--- src/rtl/mem_seq_pkg.sv ---
// Shared types and constants for the memory cycle sequencer.
// Imported by mem_seq_wait_ctr and mem_cycle_sequencer.
package mem_seq_pkg;
  localparam int DEV_W      = 2;
  localparam int WAIT_CTR_W = 4;

  typedef enum logic [1:0] {
    IDLE,
    SETUP,
    STROBE,
    HOLD
  } state_e;
endpackage

--- src/rtl/mem_seq_wait_ctr.sv ---
// Strobe-length down-counter plus external-wait extension counter.
// done_o marks the last base STROBE cycle; timeout_o marks exhausted extensions.
module mem_seq_wait_ctr
  import mem_seq_pkg::*;
#(
  parameter int WAIT_STATES = 1,
  parameter int TIMEOUT     = 15
) (
  input  logic clk,
  input  logic rst,
  input  logic load_i,
  input  logic run_i,
  input  logic wait_i,
  output logic done_o,
  output logic timeout_o
);

  logic [WAIT_CTR_W-1:0] cnt_q, cnt_d;
  logic [WAIT_CTR_W-1:0] tmo_q, tmo_d;

  assign done_o    = (cnt_q == '0);
  assign timeout_o = (tmo_q == WAIT_CTR_W'(TIMEOUT));

  // Load on strobe entry, then count down; extend only once at zero.
  always_comb begin
    cnt_d = cnt_q;
    tmo_d = tmo_q;
    if (load_i) begin
      cnt_d = WAIT_CTR_W'(WAIT_STATES);
      tmo_d = '0;
    end else if (run_i) begin
      if (cnt_q != '0) begin
        cnt_d = cnt_q - 1'b1;
      end else if (wait_i && !timeout_o) begin
        tmo_d = tmo_q + 1'b1;
      end
    end
  end

  // Counter registers.
  always_ff @(posedge clk) begin
    if (rst) begin
      cnt_q <= '0;
      tmo_q <= '0;
    end else begin
      cnt_q <= cnt_d;
      tmo_q <= tmo_d;
    end
  end

endmodule

--- src/rtl/mem_cycle_sequencer.sv ---
// Sequences SETUP/STROBE/HOLD bus cycles for a 2->4 chip-select decoder.
// Define MEM_SEQ_WAIT_EN to add the N_WAIT port and timeout handling.
module mem_cycle_sequencer
  import mem_seq_pkg::*;
#(
  parameter int ADDR_W      = 16,
  parameter int DATA_W      = 8,
  parameter int WAIT_STATES = 1,
  parameter int TIMEOUT     = 15
) (
  input  logic              clk,
  input  logic              rst,
  input  logic              req_valid,
  output logic              req_ready,
  input  logic [ADDR_W-1:0] req_addr,
  input  logic              req_write,
  input  logic [DATA_W-1:0] req_wdata,
  output logic              resp_valid,
  output logic [DATA_W-1:0] resp_rdata,
  output logic              resp_err,
  output logic [DEV_W-1:0]  sel,
  output logic              N_SEL_EN,
  output logic [ADDR_W-1:0] bus_addr,
  output logic              N_OE,
  output logic              N_WE,
  output logic [DATA_W-1:0] bus_dout,
  output logic              bus_doe,
  input  logic [DATA_W-1:0] bus_din
`ifdef MEM_SEQ_WAIT_EN
  ,
  input  logic              N_WAIT
`endif
);

  state_e state_q, state_d;

  logic              req_ready_q, req_ready_d;
  logic              resp_valid_q, resp_valid_d;
  logic [DATA_W-1:0] resp_rdata_q, resp_rdata_d;
  logic              resp_err_q, resp_err_d;
  logic [DEV_W-1:0]  sel_q, sel_d;
  logic              n_sel_en_q, n_sel_en_d;
  logic [ADDR_W-1:0] bus_addr_q, bus_addr_d;
  logic              n_oe_q, n_oe_d;
  logic              n_we_q, n_we_d;
  logic [DATA_W-1:0] bus_dout_q, bus_dout_d;
  logic              bus_doe_q, bus_doe_d;
  logic              wr_q, wr_d;

  logic accept;
  logic wait_w;
  logic done;
  logic tmo;
  logic err_w;

  assign accept = req_valid && req_ready_q;

`ifdef MEM_SEQ_WAIT_EN
  assign wait_w = !N_WAIT;
`else
  assign wait_w = 1'b0;
`endif

  mem_seq_wait_ctr #(
    .WAIT_STATES(WAIT_STATES),
    .TIMEOUT    (TIMEOUT)
  ) u_wait_ctr (
    .clk      (clk),
    .rst      (rst),
    .load_i   (state_q == SETUP),
    .run_i    (state_q == STROBE),
    .wait_i   (wait_w),
    .done_o   (done),
    .timeout_o(tmo)
  );

  // State register.
  always_ff @(posedge clk) begin
    if (rst) state_q <= IDLE;
    else     state_q <= state_d;
  end

  // Next-state: leave STROBE once base strobes done and no wait pending.
  always_comb begin
    state_d = state_q;
    err_w   = 1'b0;
    unique case (state_q)
      IDLE:   if (accept) state_d = SETUP;
      SETUP:  state_d = STROBE;
      STROBE: begin
        if (done && !(wait_w && !tmo)) begin
          state_d = HOLD;
          err_w   = wait_w && tmo;
        end
      end
      HOLD:   state_d = IDLE;
      default: state_d = IDLE;
    endcase
  end

  // Output decode from the upcoming state so every output is registered.
  always_comb begin
    wr_d         = accept ? req_write : wr_q;
    bus_addr_d   = accept ? req_addr : bus_addr_q;
    sel_d        = accept ? req_addr[ADDR_W-1 -: DEV_W] : sel_q;
    bus_dout_d   = accept ? req_wdata : bus_dout_q;
    req_ready_d  = (state_d == IDLE);
    n_sel_en_d   = (state_d == IDLE);
    n_oe_d       = !((state_d == STROBE) && !wr_d);
    n_we_d       = !((state_d == STROBE) && wr_d);
    bus_doe_d    = (state_d != IDLE) && wr_d;
    resp_valid_d = (state_d == HOLD);
    resp_err_d   = (state_d == HOLD) && err_w;
    resp_rdata_d = resp_rdata_q;
    if (state_q == STROBE && state_d == HOLD && !wr_q) begin
      resp_rdata_d = bus_din;
    end
  end

  // Output and request-latch registers.
  always_ff @(posedge clk) begin
    if (rst) begin
      wr_q         <= 1'b0;
      bus_addr_q   <= '0;
      sel_q        <= '0;
      bus_dout_q   <= '0;
      req_ready_q  <= 1'b1;
      n_sel_en_q   <= 1'b1;
      n_oe_q       <= 1'b1;
      n_we_q       <= 1'b1;
      bus_doe_q    <= 1'b0;
      resp_valid_q <= 1'b0;
      resp_err_q   <= 1'b0;
      resp_rdata_q <= '0;
    end else begin
      wr_q         <= wr_d;
      bus_addr_q   <= bus_addr_d;
      sel_q        <= sel_d;
      bus_dout_q   <= bus_dout_d;
      req_ready_q  <= req_ready_d;
      n_sel_en_q   <= n_sel_en_d;
      n_oe_q       <= n_oe_d;
      n_we_q       <= n_we_d;
      bus_doe_q    <= bus_doe_d;
      resp_valid_q <= resp_valid_d;
      resp_err_q   <= resp_err_d;
      resp_rdata_q <= resp_rdata_d;
    end
  end

  assign req_ready  = req_ready_q;
  assign resp_valid = resp_valid_q;
  assign resp_rdata = resp_rdata_q;
  assign resp_err   = resp_err_q;
  assign sel        = sel_q;
  assign N_SEL_EN   = n_sel_en_q;
  assign bus_addr   = bus_addr_q;
  assign N_OE       = n_oe_q;
  assign N_WE       = n_we_q;
  assign bus_dout   = bus_dout_q;
  assign bus_doe    = bus_doe_q;

endmodule

--- config.mk ---
export PLATFORM = asap7
export DESIGN_NAME = mem_cycle_sequencer
export DESIGN_NICKNAME = d
export VERILOG_FILES = /design/src/rtl/mem_seq_pkg.sv /design/src/rtl/mem_seq_wait_ctr.sv /design/src/rtl/mem_cycle_sequencer.sv
export SDC_FILE = /design/constraint.sdc
export NUM_CORES = 1
export LEC_CHECK = 0
export BUFFER_PORTS_ARGS = -buffer_cell BUFx3_ASAP7_75t_R
export CORE_ASPECT_RATIO = 0.6
export CORE_MARGIN = 2
export CORE_UTILIZATION = 25
export CORNER = TC
export CTS_CLUSTER_SIZE = 25
export DETAILED_ROUTE_END_ITERATION = 12
export PLACE_DENSITY_LB_ADDON = 0.25
export SLEW_MARGIN = 20
export SYNTH_ARGS = -nofsm -noshare
export SYNTH_HDL_FRONTEND = slang
export SYNTH_HIERARCHICAL = 1
export SYNTH_MINIMUM_KEEP_SIZE = 0
export SYNTH_SLANG_ARGS = --single-unit
--- constraint.sdc ---
# times in ps, capacitances in fF
create_clock -name clk -period 871 [get_ports clk]
set_clock_uncertainty 15 [all_clocks]
set_input_delay 174.2 -clock clk [delete_from_list [all_inputs] [get_ports clk]]
set_output_delay 174.2 -clock clk [all_outputs]
set_load 5 [all_outputs]
==> metrics.md, run 1 <==
| Metric | Value |
|---|---|
| Die width | `17.3 um` |
| Clk network pwr share | `0.224` |
| Finished Core Util | `0.338` |
| Flop pwr share | `0.469` |
| Port Buffers | `75` |
| Combinational share of power | `0.307` |
| Post-layout instance area | `33.9 um2` |
| Cell Int Power | `0.000104 W` |
| Slew headroom | `0.339` |
| CTS resizes | `0` |
| Layout area overhead | `27.9%` |
| Placed instance area | `33.1 um2` |
| Overflow after GRT | `0` |
| Total track usage | `0.0412` |
| Sequence of cells on the critical path | `INVx2 -> BUFx3` |
| Routed wire length | `698 um` |
| Largest net degree at the start of global routing | `37` |
| Routability cong. | `0.544` |
| Final setup TNS | `0 ps` |
| Rows | `28` |
| Power Total | `0.000150 W` |
| First-pass iteration count of the detailed router | `2` |
| Count of max-cap constraint violations | `0` |
| # IOs | `77` |
| Post-DR wirelength/cell | `2.11 um` |
| Final net count | `310` |
| Crit Path Category | `reg -> out` |
| Switching share of power | `0.309` |
| Crit path time final | `401 ps` |
| Global-route wire length before repair | `1.04 mm` |
| Ant. Diodes | `0` |
| Power density cells | `4440 nW/um2` |
| Max-slew violation count | `0` |
| Register-to-register setup slack | `556 ps` |
| M2 usage | `0.0994` |
| Full die area | `207 um2` |
| Vias in the first global route | `1811` |
| Via count | `2030` |
| Core Area | `100 um2` |
| Finished Layout Cells | `331` |
| CP Launch Point | `N_SEL_EN$_SDFF_PP1_` |
| Post-CTS Setup Inserts | `0` |
| Maximum clock rate | `2.50 GHz` |
| Period Utilization, post-route | `0.460` |
| CTS tree | `built` |
| H-tree levels | `2` |
| Clk Latency, worst-skew pair | `56 ps` |
| Clock Path Buffers | `2` |
| RSZ-0062 raised after global routing | `no` |
| FF-to-FF Start | `u_wait_ctr/cnt_q[0]$_SDFFE_PP0P_` |
| Slowest cell on crit path | `DFFHQNx1` |
| Syn_area_per_cell | `0.127 um2` |
| Die H | `12.0 um` |
| DRC Markers | `0` |
| GRT M3 Usage | `0.0573` |
| P_leak | `31.4 nW` |
| Initial DRC count | `57` |
| Share of layout cells above drive strength 1 | `0.469` |
| Worst hold path class | `reg -> reg` |
| CP Data Arrival Time | `211 ps` |
| Startpoint Class | `flop` |
| Gate Count Post-Synth | `209` |
| VDD IR max | `0.000802 V` |
| Hpwl dp | `514 um` |
| Status | `finished clean` |
| NetSw | `0.0000465 W` |
| Final ANT Viol Nets | `0` |
| Cell Area, Synth | `26.5 um2` |
| Clock transition at the registers of the reported paths | `24 ps` |
| Post-Syn Nets | `245` |
| Endpoints failing setup | `0` |
| CTS root buffer | `BUFx4` |
| CP required | `682 ps` |
| Worst-path fanout max | `29` |
| Least-Margin Pin Slew | `211 ps` |
| Initial Util | `0.265` |
| GR Util M4 | `0.0328` |
| GRT busiest layer | `M2` |
| TritonCTS buffer count | `5` |
| Critical Path Max Stage Delay | `55 ps` |
| # placed instances | `323` |
| HP Start | `u_wait_ctr/cnt_q[3]$_SDFFE_PP0P_` |
| CTS Sinks | `44` |
| Via density | `6.13` |
| Synth warn | `33` |
| # hold bufs at CTS | `0` |
| CP endpoint kind | `output port` |
| Final Hold Viols | `0` |
state kept, by name (all words and copies together), names as in the netlist:
name / count
bus_addr: 14
u_wait_ctr/cnt_q: 4
resp_rdata: 8
resp_valid: 1
N_OE: 1
bus_doe: 1
wr_q: 1
N_WE: 1
state_q: 2
bus_dout: 8
sel: 2
N_SEL_EN: 1
cells in the final DEF, fill, tap and decap left out, types with 4 or more instances in the layout:
cell type	instances
AND3x1	7
NOR2x1	4
DFFHQNx1	44
INVx1	46
OA211x2	33
NAND2x1	9
BUFx3	75
BUFx4	5
AND2x2	4
AO21x1	29
worst paths after layout:
check                                endpoint  depth (start not counted)
min          u_wait_ctr/cnt_q[3]$_SDFFE_PP0P_                          2
max reg2reg        resp_rdata[2]$_SDFFE_PP0P_                          5
max                                  N_SEL_EN                          2
min reg2reg  u_wait_ctr/cnt_q[3]$_SDFFE_PP0P_                          2
power by group through the flow:
stage / combinational, W / clock [W] / sequential [W]
6_report: 0.0000462 / 0.0000337 / 0.0000705
5_1_grt: 0.0000485 / 0.0000365 / 0.0000708
4_1_cts: 0.0000468 / 0.0000349 / 0.0000705
3_5_place_dp: 0.0000466 / 0 / 0.0000730
3_3_place_gp: 0.0000464 / 0 / 0.0000730
2_1_floorplan: 0.0000347 / 0 / 0.0000728
critical path: cells and delay by family (launching register included):
family	cells	cell delay [ps]
buffers and inverters	2	94
flip-flops	1	55
through the flow:
stage | setup WS (ps) | hold slack (ps)
global route | 459 | 52.7
finish | 470 | 50.9
detailed placement | 460 | 50.9
floorplan | 531 | 47.6
CTS | 469 | 50.6
global placement | 461 | 51.1
area by class of cell:
cell class              instances  area [um2]
well taps                      56        1.63
fillers                       476        66.2
repair buffers                 75        6.56
tie cells                       1      0.0437
inverters                      48        2.13
multi-input cells              99        9.89
clock buffers                   8       0.773
flip-flops and latches         44        12.8
routing by layer:
| metal | wire length, um | vias to the layer above |
|---|---|---|
| M6 | 0 | 0 |
| M1 | - | 805 |
| M2 | 332 | 1041 |
| M4 | 97 | 41 |
| M5 | 34 | 0 |
| M7 | 0 | - |
| M3 | 233 | 143 |
Note: power is estimated with default switching activity, not from simulation.
==> inputs of run 2 (changes only) <==
- ABC_AREA: not set -> 1
- clock period: 871 -> 353 ps (I/O delays scaled with it)
==> run 2 against run 1 <==
Final cell count up 5.7%. Critical path depth up 4. Clock power grew 150%. Sequential power rose to 3.0 times the previous value. Routed wire length shrank 9.0%. Count of clock-buffer cells in the layout did not move. Non-clock buffer count increased by 3. Register-to-register slack worse by 460 ps. First-iteration DRC count is 70% lower. Core utilization shrank 0.67 points. Via count decreased by 6.6%. Global-route usage down 0.54 points. Largest cell class unchanged.
==> metrics.md, run 2 <==
| Metric | Value |
|---|---|
| Status | `finished clean` |
| Final net count | `325 (+4.8%)` |
| CP endpoint kind | `flop` |
| CTS tree | `built` |
| Reg2reg path depth | `6 (+1)` |
| Placed instance area | `36.5 um2 (+10%)` |
| First-pass iteration count of the detailed router | `2 (unchanged)` |
| Post-CTS Setup Inserts | `0 (unchanged)` |
| Hold path cells | `2 (unchanged)` |
| DRC Markers | `0 (unchanged)` |
| Max-slew violation count | `0 (unchanged)` |
| CP Data Arrival Time | `286 ps (+74 ps)` |
| Rows | `30 (+7.1%)` |
| Die width | `17.9 um (+3.8%)` |
| FF-to-FF Start | `u_wait_ctr/cnt_q[0]$_SDFFE_PP0P_` |
| Via density | `5.42 (-12%)` |
| Initial DRC count | `17 (-70%)` |
| Post-Syn Nets | `255 (+4.1%)` |
| NetSw | `0.000200 W (+330%)` |
| Max FFs per register | `14 (unchanged)` |
| Area of the multi-input gates | `12.6 um2 (+27%)` |
| Power Total | `0.000515 W (+240%)` |
| Period Utilization, post-route | `0.726` |
| Layout area overhead | `27.8% (about the same)` |
| # hold bufs at CTS | `0 (unchanged)` |
| Register-to-register setup slack | `97 ps (-459 ps)` |
| Global-route wire length before repair | `996 um (-3.8%)` |
| Final Hold Viols | `0 (unchanged)` |
| M2 WL | `279 um (-16%)` |
| # IOs | `77 (unchanged)` |
| Power density cells | `13800 nW/um2 (+210%)` |
| Routed wire length | `635 um (-9.0%)` |
| CTS root buffer | `BUFx4` |
| Switching share of power | `0.389 (+0.0792)` |
| Commonest non-fill, non-tap cell in the layout | `BUFx3` |
| Clock transition at the registers of the reported paths | `24 ps (about the same)` |
| VDD IR max | `0.00272 V (+240%)` |
| Clock Path Buffers | `2 (unchanged)` |
| Cell Int Power | `0.000315 W (+200%)` |
| H-tree levels | `2 (unchanged)` |
| Via count | `1896 (-6.6%)` |
| Overflow after GRT | `0 (unchanged)` |
| CTS Sinks | `44 (unchanged)` |
| Crit path time final | `256 ps` |
| RSZ-0062 raised after global routing | `no` |
| Flop pwr share | `0.412 (-0.057)` |
| Cell Area, Synth | `29.2 um2 (+10%)` |
| Count of max-cap constraint violations | `0 (unchanged)` |
| CP required | `383 ps (-299 ps)` |
| HP Start | `req_wdata[2]` |
| Full die area | `222 um2 (+7.3%)` |
| Fillers | `549 (+15%)` |
| Sequential cell area | `12.8 um2 (unchanged)` |
| Maximum clock rate | `3.90 GHz` |
| Port Buffers | `75 (unchanged)` |
| Routability cong. | `0.505 (-7.3%)` |
| DR WL M3 | `221 um (-5.2%)` |
| M4 WL post-DR | `81 um (-16%)` |
| Worst hold path class | `in -> reg` |
| P_leak | `34.0 nW (+8.2%)` |
| Share of layout cells above drive strength 1 | `0.434 (-0.0346)` |
| Worst-path fanout max | `9 (-69%)` |
| Crit Path Category | `reg -> reg` |
| Slew headroom | `0.680 (+0.341)` |
| Largest net degree at the start of global routing | `31 (-16%)` |
| Least-Margin Pin Slew | `102 ps (-109 ps)` |
| Post-layout instance area | `37.3 um2 (+10%)` |
| Die H | `12.4 um (+3.3%)` |
| Initial Util | `0.260 (-0.00504)` |
| Worst hold endpoint | `bus_dout[2]$_SDFFE_PP0P_` |
| Endpoints failing setup | `0 (unchanged)` |
| Most frequent cells in the layout | `BUFx3 (76), INVx1 (47), DFFHQNx1 (44), AOI21x1 (37), OA21x2 (25)` |
| Total track usage | `0.0358 (-0.00538)` |
| Vias in the first global route | `1924 (+6.2%)` |
| Gate Count Post-Synth | `219 (+4.8%)` |
| Finished Core Util | `0.332 (-0.00671)` |
| Hpwl dp | `518 um (+0.74%)` |
| CTS resizes | `0 (unchanged)` |
| Combinational share of power | `0.426 (+0.119)` |
| R2R Path End | `N_OE$_SDFF_PP1_` |
| Clk network pwr share | `0.162 (-0.062)` |
| Final setup TNS | `0 ps (unchanged)` |
| Syn_area_per_cell | `0.133 um2 (+5.2%)` |
| Ant. Diodes | `0 (unchanged)` |
| Core Area | `112 um2 (+12%)` |
| Synth warn | `33 (unchanged)` |
| Clk Latency, worst-skew pair | `57 ps (about the same)` |
| Startpoint Class | `flop` |
| Final ANT Viol Nets | `0 (unchanged)` |
| TritonCTS buffer count | `5 (unchanged)` |
| Post-DR wirelength/cell | `1.81 um (-14%)` |
## run 2: area by class of cell
class	instances	area share
Multi-Input combinational cell	109	0.338
Tap cell	60	0.0469
Timing Repair Buffer	78	0.188
Tie cell	1	0.00117
Clock buffer	8	0.0207
Sequential cell	44	0.344
Inverter	50	0.0618
## run 2: worst max-delay path, stage by stage (launching register included)
cell,delay (ps)
DFFHQNx1,74
NAND2x2,22
NOR2x2,24
INVx1,21
NOR3x2,38
NOR2x1,32
NAND2x1,16
## run 2: metal layers
| metal | vias to the layer above | part of all wire | track usage |
|---|---|---|---|
| M1 | 818 | - | - |
| M2 | 933 | 0.44 | 0.0813 |
| M3 | 101 | 0.35 | 0.0533 |
| M4 | 44 | 0.13 | 0.0290 |
| M5 | 0 | 0.082 | 0.0145 |
| M6 | 0 | 0 | 0 |
| M7 | - | 0 | 0 |
## run 2: how the worst max path moves through the flow
stage,startpoint,to,slack (ps)
2_1_floorplan,u_wait_ctr/cnt_q[0]$_SDFFE_PP0P_,N_OE$_SDFF_PP1_,108
3_3_place_gp,u_wait_ctr/cnt_q[0]$_SDFFE_PP0P_,N_OE$_SDFF_PP1_,97
3_5_place_dp,u_wait_ctr/cnt_q[0]$_SDFFE_PP0P_,N_OE$_SDFF_PP1_,94
4_1_cts,u_wait_ctr/cnt_q[0]$_SDFFE_PP0P_,N_OE$_SDFF_PP1_,96
5_1_grt,u_wait_ctr/cnt_q[0]$_SDFFE_PP0P_,N_OE$_SDFF_PP1_,86
6_report,u_wait_ctr/cnt_q[0]$_SDFFE_PP0P_,N_OE$_SDFF_PP1_,97
## run 2: power groups by stage
stage               logic (W)  clock network [W]  registers (W)
detailed placement   0.000223                  0       0.000219
global placement     0.000222                  0       0.000219
global route         0.000232          0.0000904       0.000214
finish               0.000219          0.0000834       0.000212
CTS                  0.000224          0.0000867       0.000213
floorplan            0.000174                  0       0.000216
## run 2: per-stage QoR
stage | hold slack (ps) | instances | setup WS [ps]
after floorplan | 51.7 | 219 | 108
after global placement | 49.3 | 342 | 96.6
after detailed placement | 49.3 | 342 | 94.2
after CTS | 15.4 | 350 | 95.7
after global routing | 13.3 | 350 | 86.0
final | 17.6 | 350 | 96.8
==> inputs of run 3 (changes only) <==
- clock period: 353 -> 230 ps (I/O delays scaled with it)
==> run 3 against run 2 <==
Routed wire length grew 4.1%. Setup slack lost 89 ps. Via count grew 14%. Clock power grew 100%. Core utilization grew 3.3 points. Largest power group unchanged. Highest routed layer unchanged. Hold slack lost 11 ps.
==> metrics.md, run 3 (synthesis results as in run 2) <==
| Metric | Value |
|---|---|
| Final Hold Viols | `0 (unchanged)` |
| Status | `finished clean` |
| H-tree levels | `2 (unchanged)` |
| Via density | `5.51 (+1.7%)` |
| CTS Sinks | `44 (unchanged)` |
| Least-Margin Pin Slew | `61.9 ps (-40.5 ps)` |
| Crit path time final | `222 ps` |
| Layout area overhead | `40.5%` |
| Startpoint Class | `flop` |
| Commonest non-fill, non-tap cell in the layout | `BUFx3` |
| Area of the multi-input gates | `12.6 um2 (unchanged)` |
| P_leak | `38.7 nW (+14%)` |
| Sequence of cells on the critical path | `INVx1 -> BUFx3` |
| Clock transition at the registers of the reported paths | `26 ps (about the same)` |
| R2R Path End | `resp_rdata[2]$_SDFFE_PP0P_` |
| Hpwl dp | `516 um (-0.44%)` |
| VDD IR max | `0.00431 V (+59%)` |
| Clock Path Buffers | `2 (unchanged)` |
| Maximum clock rate | `4.51 GHz` |
| Reg2reg path depth | `7 (+1)` |
| Routed wire length | `661 um (+4.1%)` |
| Worst hold path class | `in -> reg` |
| CP Data Arrival Time | `161 ps (-125 ps)` |
| Full die area | `222 um2 (unchanged)` |
| Routability cong. | `0.516 (+2.2%)` |
| Die width | `17.9 um (unchanged)` |
| First-pass iteration count of the detailed router | `4 (+2)` |
| Total track usage | `0.0370 (+0.00121)` |
| Worst-path fanout max | `2 (-7)` |
| FF-to-FF Start | `u_wait_ctr/cnt_q[3]$_SDFFE_PP0P_` |
| Hold slack | `6.71 ps (-10.9 ps)` |
| Share of layout cells above drive strength 1 | `0.509 (+0.0746)` |
| Post-layout instance area | `41.0 um2 (+9.9%)` |
| Ant. Diodes | `0 (unchanged)` |
| Final net count | `367 (+13%)` |
| Slowest cell on crit path | `DFFHQNx1` |
| Crit Path Category | `reg -> out` |
| Hold path cells | `3 (+1)` |
| Global-route wire length before repair | `1.06 mm (+5.9%)` |
| Post-DR wirelength/cell | `1.69 um (-7.1%)` |
| CTS tree | `built` |
| Rows | `30 (unchanged)` |
| Count of max-cap constraint violations | `0 (unchanged)` |
| Die H | `12.4 um (unchanged)` |
| CP Launch Point | `sel[1]$_SDFFE_PP0P_` |
| Port Buffers | `75 (unchanged)` |
| RSZ-0062 raised after global routing | `no` |
| CTS root buffer | `BUFx4` |
| Core Area | `112 um2 (unchanged)` |
| # IOs | `77 (unchanged)` |
| Slew headroom | `0.807 (+0.127)` |
| Register-to-register setup slack | `11 ps (-85 ps)` |
| Most frequent cells in the layout | `BUFx3 (84), INVx1 (46), DFFHQNx1 (44), AOI21x1 (37), BUFx2 (33)` |
| Fillers | `535 (-2.6%)` |
| TritonCTS buffer count | `5 (unchanged)` |
| DRC Markers | `0 (unchanged)` |
| Initial DRC count | `25 (+8)` |
| Final ANT Viol Nets | `0 (unchanged)` |
| Critical Path Max Stage Delay | `60 ps (-14 ps)` |
| Endpoints failing setup | `0 (unchanged)` |
| Largest net degree at the start of global routing | `31 (unchanged)` |
| Max FFs per register | `14 (unchanged)` |
| Via count | `2159 (+14%)` |
| Overflow after GRT | `0 (unchanged)` |
| HP Start | `rst` |
| CP required | `169 ps (-214 ps)` |
| Worst hold endpoint | `u_wait_ctr/cnt_q[0]$_SDFFE_PP0P_` |
| Power density cells | `21000 nW/um2 (+52%)` |
| Initial Util | `0.260 (unchanged)` |
| CP endpoint kind | `output port` |
| Vias in the first global route | `2044 (+6.2%)` |
| Max-slew violation count | `0 (unchanged)` |
| Sequential cell area | `12.8 um2 (unchanged)` |
| Clk Latency, worst-skew pair | `57 ps (about the same)` |
| Period Utilization, post-route | `0.964` |
| Placed instance area | `37.3 um2 (+2.1%)` |
## run 3: changes by cell type in the layout (fill, tap and decap cells not counted)
cell,previous run,this run
BUFx2,2,33
BUFx3,76,84
BUFx6f,1,3
BUFx24,0,1
INVx1,47,46
INVx2,0,1
## run 3: per-stage QoR
stage / cells / total power, W / TNS [ps] / utilization / setup slack, ps
finish: 392 / 0.000861 / 0 / 0.365 / 8.22
detailed placement: 350 / 0.000691 / -1.70 / 0.332 / -1.70
CTS: 390 / 0.000866 / 0 / 0.363 / 0.180
floorplan: 219 / 0.000598 / -14.0 / - / -8.87
global placement: 350 / 0.000691 / -1.11 / 0.332 / -1.11
global route: 392 / 0.000895 / 0 / 0.365 / 0.686
## run 3: worst max-delay path, delay by kind of cell (launching register included)
kind | cells | cell delay [ps]
buf+inv | 2 | 43
flops | 1 | 60
## run 3: worst max path at each step
stage	endpoint	slack, ps	cells past startpoint
3_5_place_dp	N_OE$_SDFF_PP1_	-2	6
2_1_floorplan	N_OE$_SDFF_PP1_	-9	6
5_1_grt	bus_addr[15]	0.7	2
3_3_place_gp	N_OE$_SDFF_PP1_	-1	6
4_1_cts	N_OE$_SDFF_PP1_	0.2	6
6_report	sel[1]	8	2
## run 3: power breakdown
group / switching (W) / internal [W]
logic: 0.000215 / 0.000154
registers: 0.0000276 / 0.000295
clock network: 0.0000750 / 0.0000948
total: 0.000318 / 0.000543
## run 3: repair_timing
action                                  4_1_cts  5_1_grt
hold endpoints to repair                     32        0
setup buffers                                 0        2
hold buffers                                 32        0
gates resized for setup                       0        0
endpoints found under the setup margin        0        4
## run 3: final cells by class
class,count,share of cell area
tie,1,0.00107
multi-input combinational,109,0.307
tap,60,0.0427
inverter,50,0.0565
clock buffer,8,0.0277
sequential,44,0.313
timing repair buffer,120,0.252
## run 3: metal layers
| layer | track usage | vias up | part of all wire | routed length [um] |
|---|---|---|---|---|
| M7 | 0 | - | 0 | 0 |
| M6 | 0 | 0 | 0 | 0 |
| M5 | 0.0115 | 0 | 0.061 | 40 |
| M4 | 0.0271 | 41 | 0.11 | 76 |
| M3 | 0.0589 | 104 | 0.36 | 240 |
| M2 | 0.0853 | 1112 | 0.46 | 303 |
| M1 | - | 902 | - | - |
